===== src/rtl/io_bus_pkg.sv =====
// Shared definitions for the PIC-to-device IO link: register map, transfer direction,
// IRQ handshake states and the unmapped-read marker (used when IO_SLAVE_RESPONDER_ERRIRQ_EN is set).
package io_bus_pkg;

    localparam logic [31:0] REG_ID           = 32'h0000_0000;
    localparam logic [31:0] REG_SIZE         = 32'h0000_0004;
    localparam logic [31:0] REG_PEND         = 32'h0000_0008;
    localparam logic [31:0] REG_MASK         = 32'h0000_000C;
    localparam logic [31:0] REG_SCRATCH_BASE = 32'h0000_0010;
    localparam logic [31:0] REG_SCRATCH_LAST = 32'h0000_001C;

    localparam logic IO_RW_READ  = 1'b0;
    localparam logic IO_RW_WRITE = 1'b1;

    localparam logic [31:0] IO_UNMAPPED_DATA = 32'hDEAD_BEEF;

    typedef enum logic [1:0] {
        IRQ_IDLE   = 2'd0,
        IRQ_ASSERT = 2'd1,
        IRQ_GAP    = 2'd2
    } irq_state_e;

    function automatic logic is_scratch(input logic [31:0] addr);
        return (addr >= REG_SCRATCH_BASE) && (addr <= REG_SCRATCH_LAST);
    endfunction

endpackage


===== src/rtl/io_slave_resp_fifo.sv =====
// Synchronous show-ahead FIFO for read responses; head_data is the oldest entry (0 when empty).
module io_slave_resp_fifo #(
    parameter int WIDTH = 32,
    parameter int DEPTH = 4
) (
    input  logic                   iCLOCK,
    input  logic                   iRESET_SYNC,
    input  logic                   push,
    input  logic [WIDTH-1:0]       push_data,
    input  logic                   pop,
    output logic [WIDTH-1:0]       head_data,
    output logic                   full,
    output logic                   empty,
    output logic [$clog2(DEPTH):0] count
);

    localparam int AW = $clog2(DEPTH);

    logic [WIDTH-1:0] mem [DEPTH];
    logic [AW-1:0]    wr_ptr;
    logic [AW-1:0]    rd_ptr;
    logic             do_push;
    logic             do_pop;

    assign full      = (count == (AW+1)'(DEPTH));
    assign empty     = (count == '0);
    assign do_pop    = pop && !empty;
    // A push while full is legal only when the head leaves in the same cycle.
    assign do_push   = push && (!full || do_pop);
    assign head_data = empty ? '0 : mem[rd_ptr];

    // NOTE: storage has no reset; only the pointers and count define which entries are valid.
    always_ff @(posedge iCLOCK) begin
        if (do_push) begin
            mem[wr_ptr] <= push_data;
        end
    end

    // NOTE: all state below uses non-blocking assignments so every register samples pre-edge values.
    always_ff @(posedge iCLOCK) begin
        if (iRESET_SYNC) begin
            wr_ptr <= '0;
            rd_ptr <= '0;
            count  <= '0;
        end else begin
            if (do_push) begin
                wr_ptr <= wr_ptr + AW'(1);
            end
            if (do_pop) begin
                rd_ptr <= rd_ptr + AW'(1);
            end
            case ({do_push, do_pop})
                2'b10:   count <= count + (AW+1)'(1);
                2'b01:   count <= count - (AW+1)'(1);
                default: count <= count;
            endcase
        end
    end

endmodule


===== src/rtl/io_slave_responder.sv =====
// Device-side IO link endpoint: register file, read-response FIFO and IRQ_REQ/NUM/ACK handshake.
// Define IO_SLAVE_RESPONDER_ERRIRQ_EN to flag unmapped accesses through sticky PEND[31] (ERR).
module io_slave_responder
    import io_bus_pkg::*;
#(
    parameter logic [31:0] P_DEV_ID      = 32'h4D49_0001,
    parameter logic [31:0] P_SIZE        = 32'h0000_1000,
    parameter int          P_IRQ_LINES   = 8,
    parameter int          P_FIFO_DEPTH  = 4,
    parameter logic [5:0]  P_ERR_IRQ_NUM = 6'd31
) (
    input  logic                   iCLOCK,
    input  logic                   iRESET_SYNC,
    input  logic                   iIO_REQ,
    output logic                   oIO_BUSY,
    input  logic                   iIO_RW,
    input  logic [31:0]            iIO_ADDR,
    input  logic [31:0]            iIO_DATA,
    output logic                   oIO_REQ,
    input  logic                   iIO_BUSY,
    output logic [31:0]            oIO_DATA,
    input  logic [P_IRQ_LINES-1:0] iEVENT,
    output logic                   oIRQ_REQ,
    output logic [5:0]             oIRQ_NUM,
    input  logic                   iIRQ_ACK
);

`ifdef IO_SLAVE_RESPONDER_ERRIRQ_EN
    localparam logic ERR_EN = 1'b1;
`else
    localparam logic ERR_EN = 1'b0;
`endif

    logic [31:0]                  addr_w;
    logic                         accept, rd_acc, wr_acc, w1c;
    logic                         mapped;
    logic [31:0]                  rd_data, pend_word, mask_word;
    logic                         fifo_full, fifo_empty;
    logic [$clog2(P_FIFO_DEPTH):0] unused_fifo_count;
    logic                         unused_addr_lsb;

    logic [P_IRQ_LINES-1:0]       ev_q, ev_rise;
    logic [P_IRQ_LINES-1:0]       pend_q, pend_clr, mask_q, irq_active;
    logic                         err_q, err_set, err_clr;
    logic [31:0]                  scratch_q [4];

    irq_state_e                   state_q, state_d;
    logic [5:0]                   irq_num_q, irq_num_d, low_idx;
    logic                         irq_ack;

    assign addr_w          = {iIO_ADDR[31:2], 2'b00};
    assign unused_addr_lsb = ^iIO_ADDR[1:0];
    assign accept          = iIO_REQ && !fifo_full;
    assign rd_acc          = accept && (iIO_RW == IO_RW_READ);
    assign wr_acc          = accept && (iIO_RW == IO_RW_WRITE);
    assign w1c             = wr_acc && (addr_w == REG_PEND);
    assign ev_rise         = iEVENT & ~ev_q;
    assign irq_active      = pend_q & mask_q;
    assign irq_ack         = (state_q == IRQ_ASSERT) && iIRQ_ACK;

    always_comb begin
        pend_word = '0;
        mask_word = '0;
        pend_word[P_IRQ_LINES-1:0] = pend_q;
        pend_word[31]              = err_q;
        mask_word[P_IRQ_LINES-1:0] = mask_q;
    end

    // NOTE: every always_comb output gets a default first, so no path can infer a latch.
    always_comb begin
        rd_data = '0;
        mapped  = 1'b1;
        if (addr_w == REG_ID) begin
            rd_data = P_DEV_ID;
        end else if (addr_w == REG_SIZE) begin
            rd_data = P_SIZE;
        end else if (addr_w == REG_PEND) begin
            rd_data = pend_word;
        end else if (addr_w == REG_MASK) begin
            rd_data = mask_word;
        end else if (is_scratch(addr_w)) begin
            rd_data = scratch_q[addr_w[3:2]];
        end else begin
            mapped  = 1'b0;
            rd_data = ERR_EN ? IO_UNMAPPED_DATA : '0;
        end
    end

    always_comb begin
        pend_clr = '0;
        if (w1c) begin
            pend_clr = iIO_DATA[P_IRQ_LINES-1:0];
        end
        for (int i = 0; i < P_IRQ_LINES; i++) begin
            if (irq_ack && (irq_num_q == 6'(i))) begin
                pend_clr[i] = 1'b1;
            end
        end
    end

    assign err_set = ERR_EN && accept && !mapped;
    assign err_clr = (ERR_EN && w1c && iIO_DATA[31]) || (irq_ack && (irq_num_q == P_ERR_IRQ_NUM));

    // A new rising edge outranks a same-cycle clear, hence set is OR-ed in last.
    always_ff @(posedge iCLOCK) begin
        if (iRESET_SYNC) begin
            ev_q      <= '0;
            pend_q    <= '0;
            err_q     <= 1'b0;
            mask_q    <= '0;
            scratch_q <= '{default: '0};
        end else begin
            ev_q   <= iEVENT;
            pend_q <= (pend_q & ~pend_clr) | ev_rise;
            err_q  <= err_set | (err_q & ~err_clr);
            if (wr_acc && (addr_w == REG_MASK)) begin
                mask_q <= iIO_DATA[P_IRQ_LINES-1:0];
            end
            if (wr_acc && is_scratch(addr_w)) begin
                scratch_q[addr_w[3:2]] <= iIO_DATA;
            end
        end
    end

    always_comb begin
        low_idx = '0;
        for (int i = P_IRQ_LINES - 1; i >= 0; i--) begin
            if (irq_active[i]) begin
                low_idx = 6'(i);
            end
        end
    end

    always_ff @(posedge iCLOCK) begin
        if (iRESET_SYNC) begin
            state_q   <= IRQ_IDLE;
            irq_num_q <= '0;
        end else begin
            state_q   <= state_d;
            irq_num_q <= irq_num_d;
        end
    end

    always_comb begin
        state_d   = state_q;
        irq_num_d = irq_num_q;
        oIRQ_REQ  = 1'b0;
        case (state_q)
            IRQ_IDLE: begin
                if (err_q) begin
                    state_d   = IRQ_ASSERT;
                    irq_num_d = P_ERR_IRQ_NUM;
                end else if (|irq_active) begin
                    state_d   = IRQ_ASSERT;
                    irq_num_d = low_idx;
                end
            end
            IRQ_ASSERT: begin
                oIRQ_REQ = 1'b1;
                if (iIRQ_ACK) begin
                    state_d = IRQ_GAP;
                end
            end
            IRQ_GAP:  state_d = IRQ_IDLE;
            default:  state_d = IRQ_IDLE;
        endcase
    end

    assign oIRQ_NUM = irq_num_q;

    io_slave_resp_fifo #(
        .WIDTH (32),
        .DEPTH (P_FIFO_DEPTH)
    ) u_resp_fifo (
        .iCLOCK      (iCLOCK),
        .iRESET_SYNC (iRESET_SYNC),
        .push        (rd_acc),
        .push_data   (rd_data),
        .pop         (!iIO_BUSY),
        .head_data   (oIO_DATA),
        .full        (fifo_full),
        .empty       (fifo_empty),
        .count       (unused_fifo_count)
    );

    assign oIO_BUSY = fifo_full;
    assign oIO_REQ  = !fifo_empty;

endmodule


===== config.mk =====
export PLATFORM = ihp-sg13g2
export DESIGN_NAME = io_slave_responder
export DESIGN_NICKNAME = d
export VERILOG_FILES = /design/src/rtl/io_bus_pkg.sv /design/src/rtl/io_slave_resp_fifo.sv /design/src/rtl/io_slave_responder.sv
export SDC_FILE = /design/constraint.sdc
export NUM_CORES = 1
export LEC_CHECK = 0
export BUFFER_PORTS_ARGS = -buffer_cell sg13g2_buf_2
export CAP_MARGIN = 5
export CORE_ASPECT_RATIO = 1.4
export CORE_UTILIZATION = 40
export CTS_BUF_LIST = sg13g2_buf_2
export CTS_CLUSTER_SIZE = 4
export DETAILED_ROUTE_END_ITERATION = 10
export GPL_TIMING_DRIVEN = 0
export PLACE_DENSITY = 0.67
export REMOVE_ABC_BUFFERS = 1
export SLEW_MARGIN = 20
export SYNTH_ARGS = -nofsm -noshare
export SYNTH_HDL_FRONTEND = slang
export SYNTH_SLANG_ARGS = --single-unit

===== constraint.sdc =====
create_clock -name iCLOCK -period 1.8 [get_ports iCLOCK]
set_input_delay 0.36 -clock iCLOCK [delete_from_list [all_inputs] [get_ports iCLOCK]]
set_output_delay 0.36 -clock iCLOCK [all_outputs]
set_load 0.02 [all_outputs]

==> After elaboration in Yosys (flattened, before gate mapping) <==
Memories as Yosys holds them, arrays and structs flattened. A register that Yosys moved wholly into a read port is not among the register bits.
Cells that the tools add are included.
{ "totals": {"ff_bits": 168, "rom_bits": 0, "mem_count": 1, "latch_bits": 0, "input_bits": 78, "ramBits": 128, "elab_cells": 123, "output_inout_bits": 41} }
{ "classes": {"addsub": 4, "n_mul": 0, "n_eq_ne": 17, "bitwise_logic": 10, "div": 0, "order_cmp": 4, "n_shift": 0, "n_mux": 41, "n_reduce_logical": 33} }
{ "memory_table": {"columns": ["memory", "words", "word_bits", "read_ports", "rd_ports_with_merged_regs", "write_ports", "line", "rtl"], "rows": [
  ["u_resp_fifo.mem", 4, 32, 1, 1, 1, "io_slave_resp_fifo.sv:19", "logic [WIDTH-1:0] mem [DEPTH];"]
]} }
{ "ops": {"columns": ["cell", "count"], "rows": [
  ["$mux 32", 9],
  ["$bwmux 128", 1],
  ["$bmux 32 s2", 1],
  ["$demux 32 s2", 1],
  ["$eq 30x2->1 const B", 2],
  ["$mux 6", 9],
  ["$ge 32x5->1 const B", 1],
  ["$le 32x5->1 const B", 1],
  ["$logic_not 32->1", 1],
  ["$eq 30x1->1 const B", 1],
  ["$and 8x8->8", 3],
  ["$eq 6x3->1 const B", 4],
  ["$logic_and 1x1->1", 20],
  ["$not 8->8", 2],
  ["$eq 6x2->1 const B", 2],
  ["$mux 1", 11],
  ["$mux 2", 5],
  ["$mux 8", 1],
  ["$or 8x8->8", 1],
  ["$reduce_or 8->1", 1],
  ["$eq 6x1->1 const B", 1],
  ["$eq 6x5->1 const B", 1],
  ["$logic_not 6->1", 1],
  ["$pmux 3 s2", 1],
  ["21 further kinds", 28]
]} }

==> Logic depth before layout (Yosys ltp) <==
Gate-level depths: netlist (run 1).
{ "logic_depth": {"ltp_word": 11, "ltp_mapped": 9, "ltp_nobuf": 5} }

==> Hierarchy <==
Synthesis (run 1) repeated with hierarchy kept, for this count alone.
{ "hier_totals": {"cells_unflattened": 1257, "area_unflattened_um2": 27186.4} }
{ "modules_own_cells": {"columns": ["module", "seq_area_each_um2", "area_each_um2", "cells_each", "n_inst"], "rows": [
  ["io_slave_responder", 7789.2, 15643.2, 851, 1],
  ["io_slave_resp_fifo", 6711.5, 11543.2, 406, 1]
]} }

==> Worst setup path before layout (run 1) <==
OpenSTA, ideal clock, no wires.
{ "synth_timing": {"path_type": "input port to flip-flop", "start": "in iIO_ADDR[31]", "end": "reg scratch_q[39] (netlist name)", "path_stages": 9, "required_time_ns": 1.674, "t_arrival_ns": 1.256, "n_path_buf": 4, "setup_time_ns": 0.126, "setup_slack_ns": 0.418, "path_cell_list": "nor4_2 -> and4_1 -> buf_8 -> buf_16 -> and4_1 -> buf_4 -> buf_8 -> nand2_1 -> a21oi_1"} }
{ "synth_between": {"elab_chain_cells": 3, "word_cells_on_any_way": 4, "classes_between": "order compare: 2; reduce/logical: 2"} }
{ "synth_rtl": {"columns": ["item", "line", "rtl"], "rows": [
  ["start: declaration", "io_slave_responder.sv:17", "input logic [31:0] iIO_ADDR,"],
  ["$ge 32x5->1 or $le 32x5->1 (tied branches)", "io_bus_pkg.sv:24", "return (addr >= REG_SCRATCH_BASE) && (addr <= REG_SCRATCH_LAST);"],
  ["$logic_and 1x1->1 *", "io_bus_pkg.sv:24", null],
  ["$logic_and 1x1->1 *", "io_slave_responder.sv:119", "if (wr_acc && is_scratch(addr_w)) begin"],
  ["end signal: indexed assignment", "io_slave_responder.sv:120", "scratch_q[addr_w[3:2]] <= iIO_DATA;"],
  ["end: declaration", "io_slave_responder.sv:45", "logic [31:0] scratch_q [4];"]
]} }
Mark *: on every way between the ends. The rest lies on a longest branch, timed or not.
A chain may end at the register's enable or synchronous reset.

==> metrics.txt, run 1 <==
Die Wd 254 um; Least-Margin Pin Slew 0.488 ns; max cap viols 0; R2R Path End u_resp_fifo.mem[1][25]$_DFFE_PP_; Global Route Usage Sum 0.0868; Post-synth top flop dfrbpq_1; cell with the most instances after synthesis nand2_1; post-DP HPWL 43.6 mm; starting density of the core 0.407; mux cell area share after synthesis 0.0783; Tmin final 1.81 ns; share of layout cells above drive strength 1 0.143; Yosys warnings 1; post-route ant nets 0; HP Start iIO_BUSY; IO buf count 115; multi-input logic area 10600 um^2; initial antenna violation count 1; Cell Area, Synth 26900 um^2; tap cells 0; final setup vio count 2; I/O pin count 119; DRC Markers 0; Syn Inst Count 1502; Cell variety after synth 38; Tcrit/Tclk final 1.00; Critical Path, Cell by Cell buf_1 -> buf_8 -> buf_16 -> mux4_1 -> nor2b_2 -> buf_2; clk buf depth 3; Worst R2R Path Depth 10; Slew Limit Headroom 0.805; Root Driver buf_2; VDD IR max 0.00487 V; clock sink total 296; Vias 12.2k; drt pass-1 iters 5; reg2reg setup slack 0.11 ns; diodes inserted 0; max incr delay on CP 0.24 ns; htree depth 4; syn_area_per_cell 17.9 um^2; Setup WS post-layout -0.00546 ns; sequential element share of the synthesized area 0.539; Seq cells post-synth 296; Metal4 Wirelength 2.81 mm; Die Ht 342 um; Routed WL 57.8 mm; Area contributors post-synth dfrbpq_1 (54%), nand2_1 (12%), mux4_1 (5.7%); DR iter-0 viols 726; static leakage 2270 nW; number of global-route vias before repair 12.2k; worst skew pair latency 0.55 ns; Endpoint, Worst Hold u_resp_fifo.count[2]$_SDFFE_PP0P_; CORE AREA 66000 um^2; Crit Reg-Reg Startpoint u_resp_fifo.count[2]$_SDFFE_PP0P_; Pwr per Cell Area 387 nW/um^2; fin util 0.483; Max Freq 554 MHz; Placer Congestion 0.473; crit path DAT 1.45 ns; grt ovf 0; global-route wire length before repair 86.5 mm; unrepaired setup endpoints after global routing true; failing checks fanout limit, setup timing; Fillers 3844; total die area 86900 um^2; TritonCTS clock tree done; Hold Path Class primary input to register; Slowest-stage cell, CP mux4_1; Simple-Gate Fraction of Synth Area 0.188; Design Area, Final 31900 um^2; Post-DP Area 29400 um^2; Setup Skew 0.0346 ns; status finished, violations left; CP Class register to output pin; Register Area 14500 um^2; Syn-to-layout area delta 18.6%; CTS Buf Count 92; worst path required time 1.44 ns; Crit Path Max Fanout 8; Rows 80; wire length per cell 27.6 um; Synth top cells by count nand2_1 (440), dfrbpq_1 (296), a21oi_1 (155), o21ai_1 (150), buf_1 (66); Hold Path Stages 4; pins over their fanout limit 1; Hold Fails Final Rpt 0; share of the synthesized area in the top cell type 0.539; detailed-route vias per instance 5.83; Metal3 Routed Length 23.8 mm; CTS clk-pin slew, worst paths 0.05 ns; Slew Limit Fails 0; Worst setup SP type register; largest net degree at the start of global routing 17; largest family of logic cells by synthesized area simple AND/OR/NAND/NOR gates; fin nets 2166; crit end category output pin; wl on Metal2 31.3 mm; biggest area consumer among synthesized cells dfrbpq_1; xor-xnor portion of the synthesized cell area 0.00216; post-synthesis compound-gate area fraction 0.122
worst max-delay path by stage:
stage                                             to  depth (start not counted)
floorplan           u_resp_fifo.mem[1][10]$_DFFE_PP_                          5
global placement         scratch_q[105]$_SDFFE_PP0P_                          6
detailed placement        scratch_q[11]$_SDFFE_PP0P_                         11
CTS                                     oIO_DATA[18]                          6
global route                             oIO_DATA[6]                          6
finish                                   oIO_DATA[6]                          6
report_power, final:
part           switching [W]  internal (W)
clock                0.00162       0.00106
sequential         0.0000220       0.00889
combinational       0.000376      0.000365
per-layer routing:
layer   GRT usage  up-vias  share of wire
Metal2      0.227     5633           0.54
Metal5          0        -       0.000086
Metal3      0.127      338           0.41
Metal4    0.00443        2          0.049
Metal1          -     6228              -
sequential cells by signal, summed over array words and instances, names as in the netlist, named ones only:
name and count:
u_resp_fifo.rd_ptr 2, u_resp_fifo.mem 128, scratch_q 128, oIRQ_NUM 4, u_resp_fifo.count 3, ev_q 8
pend_q 8, mask_q 8, u_resp_fifo.wr_ptr 2, err_q 1, state_q 2
what timing repair did:
| item | CTS | global route |
|---|---|---|
| pin swaps | 4 | 2 |
| gates resized for setup | 72 | 38 |
| hold buffers | 12 | 29 |
| setup buffers | 21 | 8 |
| endpoints found under the setup margin | 179 | 100 |
| hold endpoints to repair | 14 | 112 |
critical path, delay by kind of cell (launching register included):
family        cells  cell delay [ns]
buf+inv           4             0.37
mux               1             0.24
flops             1             0.23
simple gates      1             0.09
area by class of cell:
| cell class | instances | area share |
|---|---|---|
| repair buffers | 337 | 0.115 |
| tie cells | 297 | 0.0676 |
| inverters | 12 | 0.00205 |
| flip-flops and latches | 296 | 0.455 |
| clock buffers | 97 | 0.0276 |
| multi-input cells | 1052 | 0.332 |
| clock inverters | 3 | 0.000569 |
stage by stage:
step                hold slack, ns  setup slack [ns]   TNS, ns  total power [W]  cells
floorplan                    0.261            -0.447    -67.24          0.00937   1657
CTS                       0.000663           -0.0424    -0.167           0.0122   2057
finish                       0.133          -0.00546  -0.00996           0.0123   2094
global route                0.0781            -0.162     -3.37           0.0127   2094
global placement             0.271             -2.06   -480.87          0.00960   1772
detailed placement           0.276            -0.868   -110.07          0.00963   1928
logic make-up (layout without fill, tap and decap cells):
| kind of cell | Yosys count | in the layout |
|---|---|---|
| AO/OA/AOI/OAI | 347 | 347 |
| XOR/XNOR | 4 | 4 |
| buffers and inverters | 152 | 449 |
| flip-flops | 296 | 296 |
| multiplexers | 72 | 72 |
| other | 2 | 297 |
| AND/OR/NAND/NOR | 629 | 629 |
placed cells by master, fill, tap and decap left out, types with 6 or more instances in the layout:
master / instances
buf_2: 222
tiehi: 296
nor2b_1: 33
o21ai_1: 150
nor3_1: 6
a21o_1: 8
buf_8: 26
a21oi_1: 154
and2_1: 20
mux2_1: 32
dfrbpq_1: 291
and4_1: 6
nand3_1: 21
buf_1: 134
a221oi_1: 12
nor2b_2: 20
nand2_1: 440
a22oi_1: 21
mux4_1: 40
inv_1: 14
nor2_1: 12
nand2b_1: 39
buf_4: 7
dlygate4sd3_1: 41
nor4_2: 6
nand4_1: 6
No activity file was read; power rests on OpenSTA's default activity.
==> run 2: changes to the inputs <==
--- a/config.mk
+++ b/config.mk
@@ -12,7 +12,6 @@
 export CTS_BUF_LIST = sg13g2_buf_2
 export CTS_CLUSTER_SIZE = 4
 export DETAILED_ROUTE_END_ITERATION = 10
-export GPL_TIMING_DRIVEN = 0
 export PLACE_DENSITY = 0.67
 export REMOVE_ABC_BUFFERS = 1
 export SLEW_MARGIN = 20
==> run 2 against run 1 <==
  * The flow finishes with violations (fanout limit)
  * Clock power about the same
  * Critical path depth shrank 1
  * Total power shrank 0.53%
  * Wire length decreased by 8.5%
  * Core utilization increased by 0.32 points
  * Largest power group unchanged
  * Critical endpoint is now oIO_DATA[18]
  * Register-to-register slack gained 0.24 ns
  * First-iteration DRC count fell by 22%
  * Hold slack improved by 0.024 ns
==> metrics.txt, run 2 (synthesis results as in run 1) <==
Pwr per Cell Area 382 nW/um^2 (-1.2%); Die Ht 342 um (unchanged); crit path DAT 1.35 ns (-0.10 ns); tap cells 0 (unchanged); Root Driver buf_2; Tmin final 1.71 ns (-0.0933 ns); Fillers 3908 (+1.7%); Hold Fails Final Rpt 0 (unchanged); worst slack at placement 0.0324 ns (+0.901 ns); crit end category output pin; largest net degree at the start of global routing 17 (unchanged); WHS 0.157 ns (+0.0240 ns); share of layout cells above drive strength 1 0.153 (+0.00985); commonest non-fill, non-tap cells in the layout nand2_1 (440), tiehi (296), dfrbpq_1 (291); htree depth 4 (unchanged); TritonCTS clock tree done; Syn-to-layout area delta 19.4%; Die Wd 254 um (unchanged); Slew Limit Headroom 0.866 (+0.0608); wire length per cell 25.2 um (-8.9%); biggest regs scratch_q x128, u_resp_fifo.mem x128; final cell count without fillers 2103 (+0.43%); cell count after placement 1956 (+1.5%); starting density of the core 0.407 (unchanged); global-route wire length before repair 82.2 mm (-5.0%); multi-input logic area 10600 um^2 (about the same); post-route ant nets 0 (unchanged); switching pwr 0.00198 W (-2.1%); Worst setup SP type register; CTS clk-pin slew, worst paths 0.05 ns (about the same); Design Area, Final 32100 um^2 (+0.67%); Max Freq 584 MHz (+5.4%); Setup WS post-layout 0.0878 ns (+0.0933 ns); worst skew pair latency 0.53 ns (-0.02 ns); failing checks fanout limit; unrepaired setup endpoints after global routing true; Global Route Usage Sum 0.0802 (-0.00659); internal cell power 0.0103 W (-0.22%); CORE AREA 66000 um^2 (unchanged); Post-DP Area 30100 um^2 (+2.2%); I/O pin count 119 (unchanged); Placer Congestion 0.474 (+0.13%); CP Class register to output pin; initial antenna violation count 0 (-1); total die area 86900 um^2 (unchanged); Flop pwr share 0.727 (+0.004); clock sink total 296 (unchanged); diodes inserted 0 (unchanged); number of global-route vias before repair 12.2k (+0.64%); final setup vio count 0 (-2); combinational power share 0.056 (-0.004); detailed-route vias per instance 5.63 (-3.3%); Rows 80 (unchanged); CTS Buf Count 92 (unchanged); Register Area 14500 um^2 (unchanged); static leakage 2250 nW (-0.88%); drt pass-1 iters 5 (unchanged); Tcrit/Tclk final 0.951 (-0.0518); reg2reg setup slack 0.35 ns (+0.24 ns); VDD IR max 0.00912 V (+87%); post-DP HPWL 40.7 mm (-6.5%); Vias 11.8k (-2.9%); Least-Margin Pin Slew 0.336 ns (-0.152 ns); DR iter-0 viols 568 (-22%); grt ovf 0 (unchanged); status finished, violations left; Routed WL 52.9 mm (-8.5%); Hold Path Class primary input to register; pins over their fanout limit 1 (unchanged); IO buf count 115 (unchanged); clk buf depth 3 (unchanged); DRC Markers 0 (unchanged); max cap viols 0 (unchanged); most common cell after layout, fill and taps aside nand2_1; Slew Limit Fails 0 (unchanged); fin nets 2175 (+0.42%); Crit Path Max Fanout 6 (-2); clock power share 0.217 (about the same); switch share 0.161 (-0.00258); Setup Skew 0.0323 ns (-0.00228 ns); worst path required time 1.44 ns (about the same)
## run 2: changes by cell type in the layout (fill, tap and decap cells not counted), moves of 5 or more
cell,delta
buf_1,-16
buf_2,+8
buf_4,+12
buf_8,+5
## run 2: power groups by stage
stage               Combinational (W)  Sequential (W)  Clock (W)
finish                       0.000692         0.00891    0.00266
global route                 0.000755         0.00890    0.00296
CTS                          0.000621         0.00891    0.00267
detailed placement           0.000594         0.00905          0
global placement             0.000589         0.00905          0
floorplan                    0.000312         0.00906          0
## run 2: worst max-delay path: stages, from the launching register on
cell,delay (ns)
dfrbpq_2,0.20
buf_16,0.09
buf_16,0.08
mux4_1,0.25
nor2b_1,0.12
buf_2,0.10
## run 2: repair_timing
| item | CTS | global route |
|---|---|---|
| pin swaps | 1 | 1 |
| setup buffers | 1 | 4 |
| hold buffers | 14 | 28 |
| resized for setup | 13 | 44 |
| endpoints found under the hold margin | 15 | 115 |
| endpoints found under the setup margin | 32 | 32 |
## run 2: path summary, 6_finish.rpt
kind                                                         from                                end  cells past startpoint
worst max-delay path                                     register                       oIO_DATA[18]                      5
worst min-delay path                                     iIO_BUSY  u_resp_fifo.count[2]$_SDFFE_PP0P_                      4
worst max register to register  u_resp_fifo.count[1]$_SDFFE_PP0P_         scratch_q[43]$_SDFFE_PP0P_                      9
worst min register to register   u_resp_fifo.mem[1][30]$_DFFE_PP_   u_resp_fifo.mem[1][30]$_DFFE_PP_                      2
## run 2: per-stage QoR
step           TNS [ns]  power (W)  utilization
2_1_floorplan    -67.24    0.00937            -
3_3_place_gp          0    0.00963        0.455
3_5_place_dp          0    0.00964        0.455
4_1_cts          -0.239     0.0122        0.473
5_1_grt           -1.74     0.0126        0.486
6_report              0     0.0123        0.486
## run 2: final cells by class
cell class                 instances  share of cell area
clock buffer                      97              0.0274
sequential                       296               0.452
timing repair buffer             346               0.121
multi-input combinational       1052               0.330
clock inverter                     3            0.000565
inverter                          12             0.00203
tie                              297              0.0671
## run 2: metal layers
layer	GRT usage	part of all wire	vias up	routed length, um
Metal5	0	0.0012	-	65
Metal4	0.00149	0.020	7	1070
Metal3	0.117	0.40	132	21200
Metal2	0.213	0.58	5451	30600
Metal1	-	-	6253	-
==> run 3: changes to the inputs <==
--- a/config.mk
+++ b/config.mk
@@ -14,6 +14,7 @@
 export DETAILED_ROUTE_END_ITERATION = 10
 export PLACE_DENSITY = 0.67
 export REMOVE_ABC_BUFFERS = 1
+export SETUP_SLACK_MARGIN = 0.4
 export SLEW_MARGIN = 20
 export SYNTH_ARGS = -nofsm -noshare
 export SYNTH_HDL_FRONTEND = slang
==> run 3 against run 2 <==
  * The run still ends with fanout limit unresolved
  * Register-to-register slack lost 0.06 ns
  * Wire length rose by 9.0%
  * Core utilization grew 6.2 points
  * Final cell count is 3.3% higher
  * Hold slack worse by 0.017 ns
  * Sequential share of layout area shrank 5.1 points
  * Via count increased by 5.3%
  * Total power rose by 1.1%
  * Highest routed layer unchanged
  * Worst setup slack lost 0.026 ns
  * Flip-flop and latch count unchanged
  * Global-route usage increased by 0.058 points
  * Sequential power about the same
==> metrics.txt, run 3 (synthesis results as in run 1) <==
Pwr per Cell Area 343 nW/um^2 (-10%); CTS clk-pin slew, worst paths 0.05 ns (about the same); most common cell after layout, fill and taps aside tiehi; combinational power share 0.065 (+0.009); I/O pin count 119 (unchanged); crit path DAT 1.38 ns (+0.03 ns); Post-DP Area 30100 um^2 (unchanged); internal cell power 0.0104 W (+0.68%); worst path required time 1.44 ns (about the same); CP Class register to output pin; DR iter-0 viols 639 (+13%); Crit Path Max Fanout 6 (unchanged); Least-Margin Pin Slew 0.337 ns (+0.000900 ns); switch share 0.165 (+0.00368); Hold Fails Final Rpt 0 (unchanged); global-route wire length before repair 82.8 mm (+0.74%); Routed WL 57.7 mm (+9.0%); DRC Markers 0 (unchanged); VDD IR max 0.00692 V (-24%); tap cells 0 (unchanged); IO buf count 115 (unchanged); Placer Congestion 0.474 (unchanged); post-DP HPWL 40.7 mm (unchanged); Slew Limit Headroom 0.866 (about the same); max cap viols 0 (unchanged); Max Freq 575 MHz (-1.5%); fin nets 2245 (+3.2%); drt pass-1 iters 5 (unchanged); Tmin final 1.74 ns (+0.0259 ns); Root Driver buf_2; htree depth 4 (unchanged); detailed-route vias per instance 5.74 (+1.9%); status finished, violations left; unrepaired setup endpoints after global routing true; largest net degree at the start of global routing 17 (unchanged); total die area 86900 um^2 (unchanged); Vias 12.5k (+5.3%); post-route ant nets 0 (unchanged); worst slack at placement 0.0324 ns (unchanged); Design Area, Final 36200 um^2 (+13%); CORE AREA 66000 um^2 (unchanged); Global Route Usage Sum 0.0808 (+0.000582); final setup vio count 0 (unchanged); static leakage 2120 nW (-6.0%); Rows 80 (unchanged); pins over their fanout limit 1 (unchanged); Setup WS post-layout 0.0619 ns (-0.0259 ns); diodes inserted 0 (unchanged); number of global-route vias before repair 12.3k (+0.38%); multi-input logic area 11700 um^2 (+11%); Hold Path Class primary input to register; TritonCTS clock tree done; Die Ht 342 um (unchanged); Register Area 14500 um^2 (about the same); grt ovf 0 (unchanged); Pwr Total 0.0124 W (+1.1%); Fillers 3536 (-9.5%); clk buf depth 3 (unchanged); initial antenna violation count 0 (unchanged); Die Wd 254 um (unchanged); crit end category output pin; Slew Limit Fails 0 (unchanged); clock power share 0.216 (about the same); switching pwr 0.00204 W (+3.4%); biggest regs scratch_q x128, u_resp_fifo.mem x128; Syn-to-layout area delta 34.6%; commonest non-fill, non-tap cells in the layout tiehi (296), nand2_1 (291), dfrbpq_1 (290); Tcrit/Tclk final 0.966 (+0.0144); CTS Buf Count 92 (unchanged); wire length per cell 26.5 um (+5.5%); Worst setup SP type register; clock sink total 296 (unchanged); Flop pwr share 0.718 (-0.009); Setup Skew 0.0292 ns (-0.00307 ns); share of layout cells above drive strength 1 0.306 (+0.153); starting density of the core 0.407 (unchanged); worst skew pair latency 0.54 ns (about the same); failing checks fanout limit
## run 3: cell count changes in the layout (fill, tap and decap cells not counted), moves of 33 or more
| cell | previous run | this run |
|---|---|---|
| buf_16 | 3 | 54 |
| a21oi_1 | 155 | 51 |
| nand2_1 | 440 | 291 |
| nand2_2 | 1 | 150 |
| a21oi_2 | 1 | 105 |
| buf_8 | 31 | 64 |
## run 3: cell type report
cell class,count,area share
clock buffer,97,0.0243
sequential,296,0.401
timing repair buffer,416,0.189
inverter,12,0.00186
tie,297,0.0596
multi-input combinational,1052,0.324
clock inverter,3,0.000501
## run 3: layer usage
layer	up-vias	routed length, um	global-route usage
Metal5	-	2	0
Metal1	6399	-	-
Metal2	5795	33700	0.216
Metal4	2	1880	0.000946
Metal3	276	22100	0.117
## run 3: metrics by stage
stage	instances	setup TNS, ns	utilization	hold WS, ns
2_1_floorplan	1657	-67.24	-	0.261
3_3_place_gp	1956	0	0.455	0.270
3_5_place_dp	1956	0	0.455	0.277
4_1_cts	2081	-0.240	0.477	0.00123
5_1_grt	2173	-2.31	0.548	0.0135
6_report	2173	0	0.548	0.140
## run 3: worst paths after layout
path / from / endpoint / slack (ns) / cells past startpoint
min: iIO_BUSY / u_resp_fifo.count[2]$_SDFFE_PP0P_ / 0.14 / 4
min reg2reg: u_resp_fifo.mem[1][30]$_DFFE_PP_ / u_resp_fifo.mem[1][30]$_DFFE_PP_ / 0.29 / 2
max: register / oIO_DATA[18] / 0.06 / 5
max reg2reg: u_resp_fifo.count[1]$_SDFFE_PP0P_ / scratch_q[70]$_SDFFE_PP0P_ / 0.29 / 14
## run 3: power by group through the flow
stage | Combinational [W] | Clock (W) | Sequential, W
5_1_grt | 0.000874 | 0.00297 | 0.00890
6_report | 0.000811 | 0.00268 | 0.00891
3_5_place_dp | 0.000594 | 0 | 0.00905
3_3_place_gp | 0.000589 | 0 | 0.00905
4_1_cts | 0.000638 | 0.00267 | 0.00891
2_1_floorplan | 0.000312 | 0 | 0.00906
## run 3: what timing repair did
action,CTS,global route
endpoints found under the hold margin,15,115
resized for setup,52,507
setup buffers,11,64
hold buffers,14,28
pin swaps,9,139
endpoints found under the setup margin,134,275
## run 3: worst max-delay path: stages, from the launching register on
cell and delay (ns):
dfrbpq_2 0.20, buf_16 0.09, buf_16 0.08, mux4_1 0.26
nor2b_1 0.12, buf_2 0.11
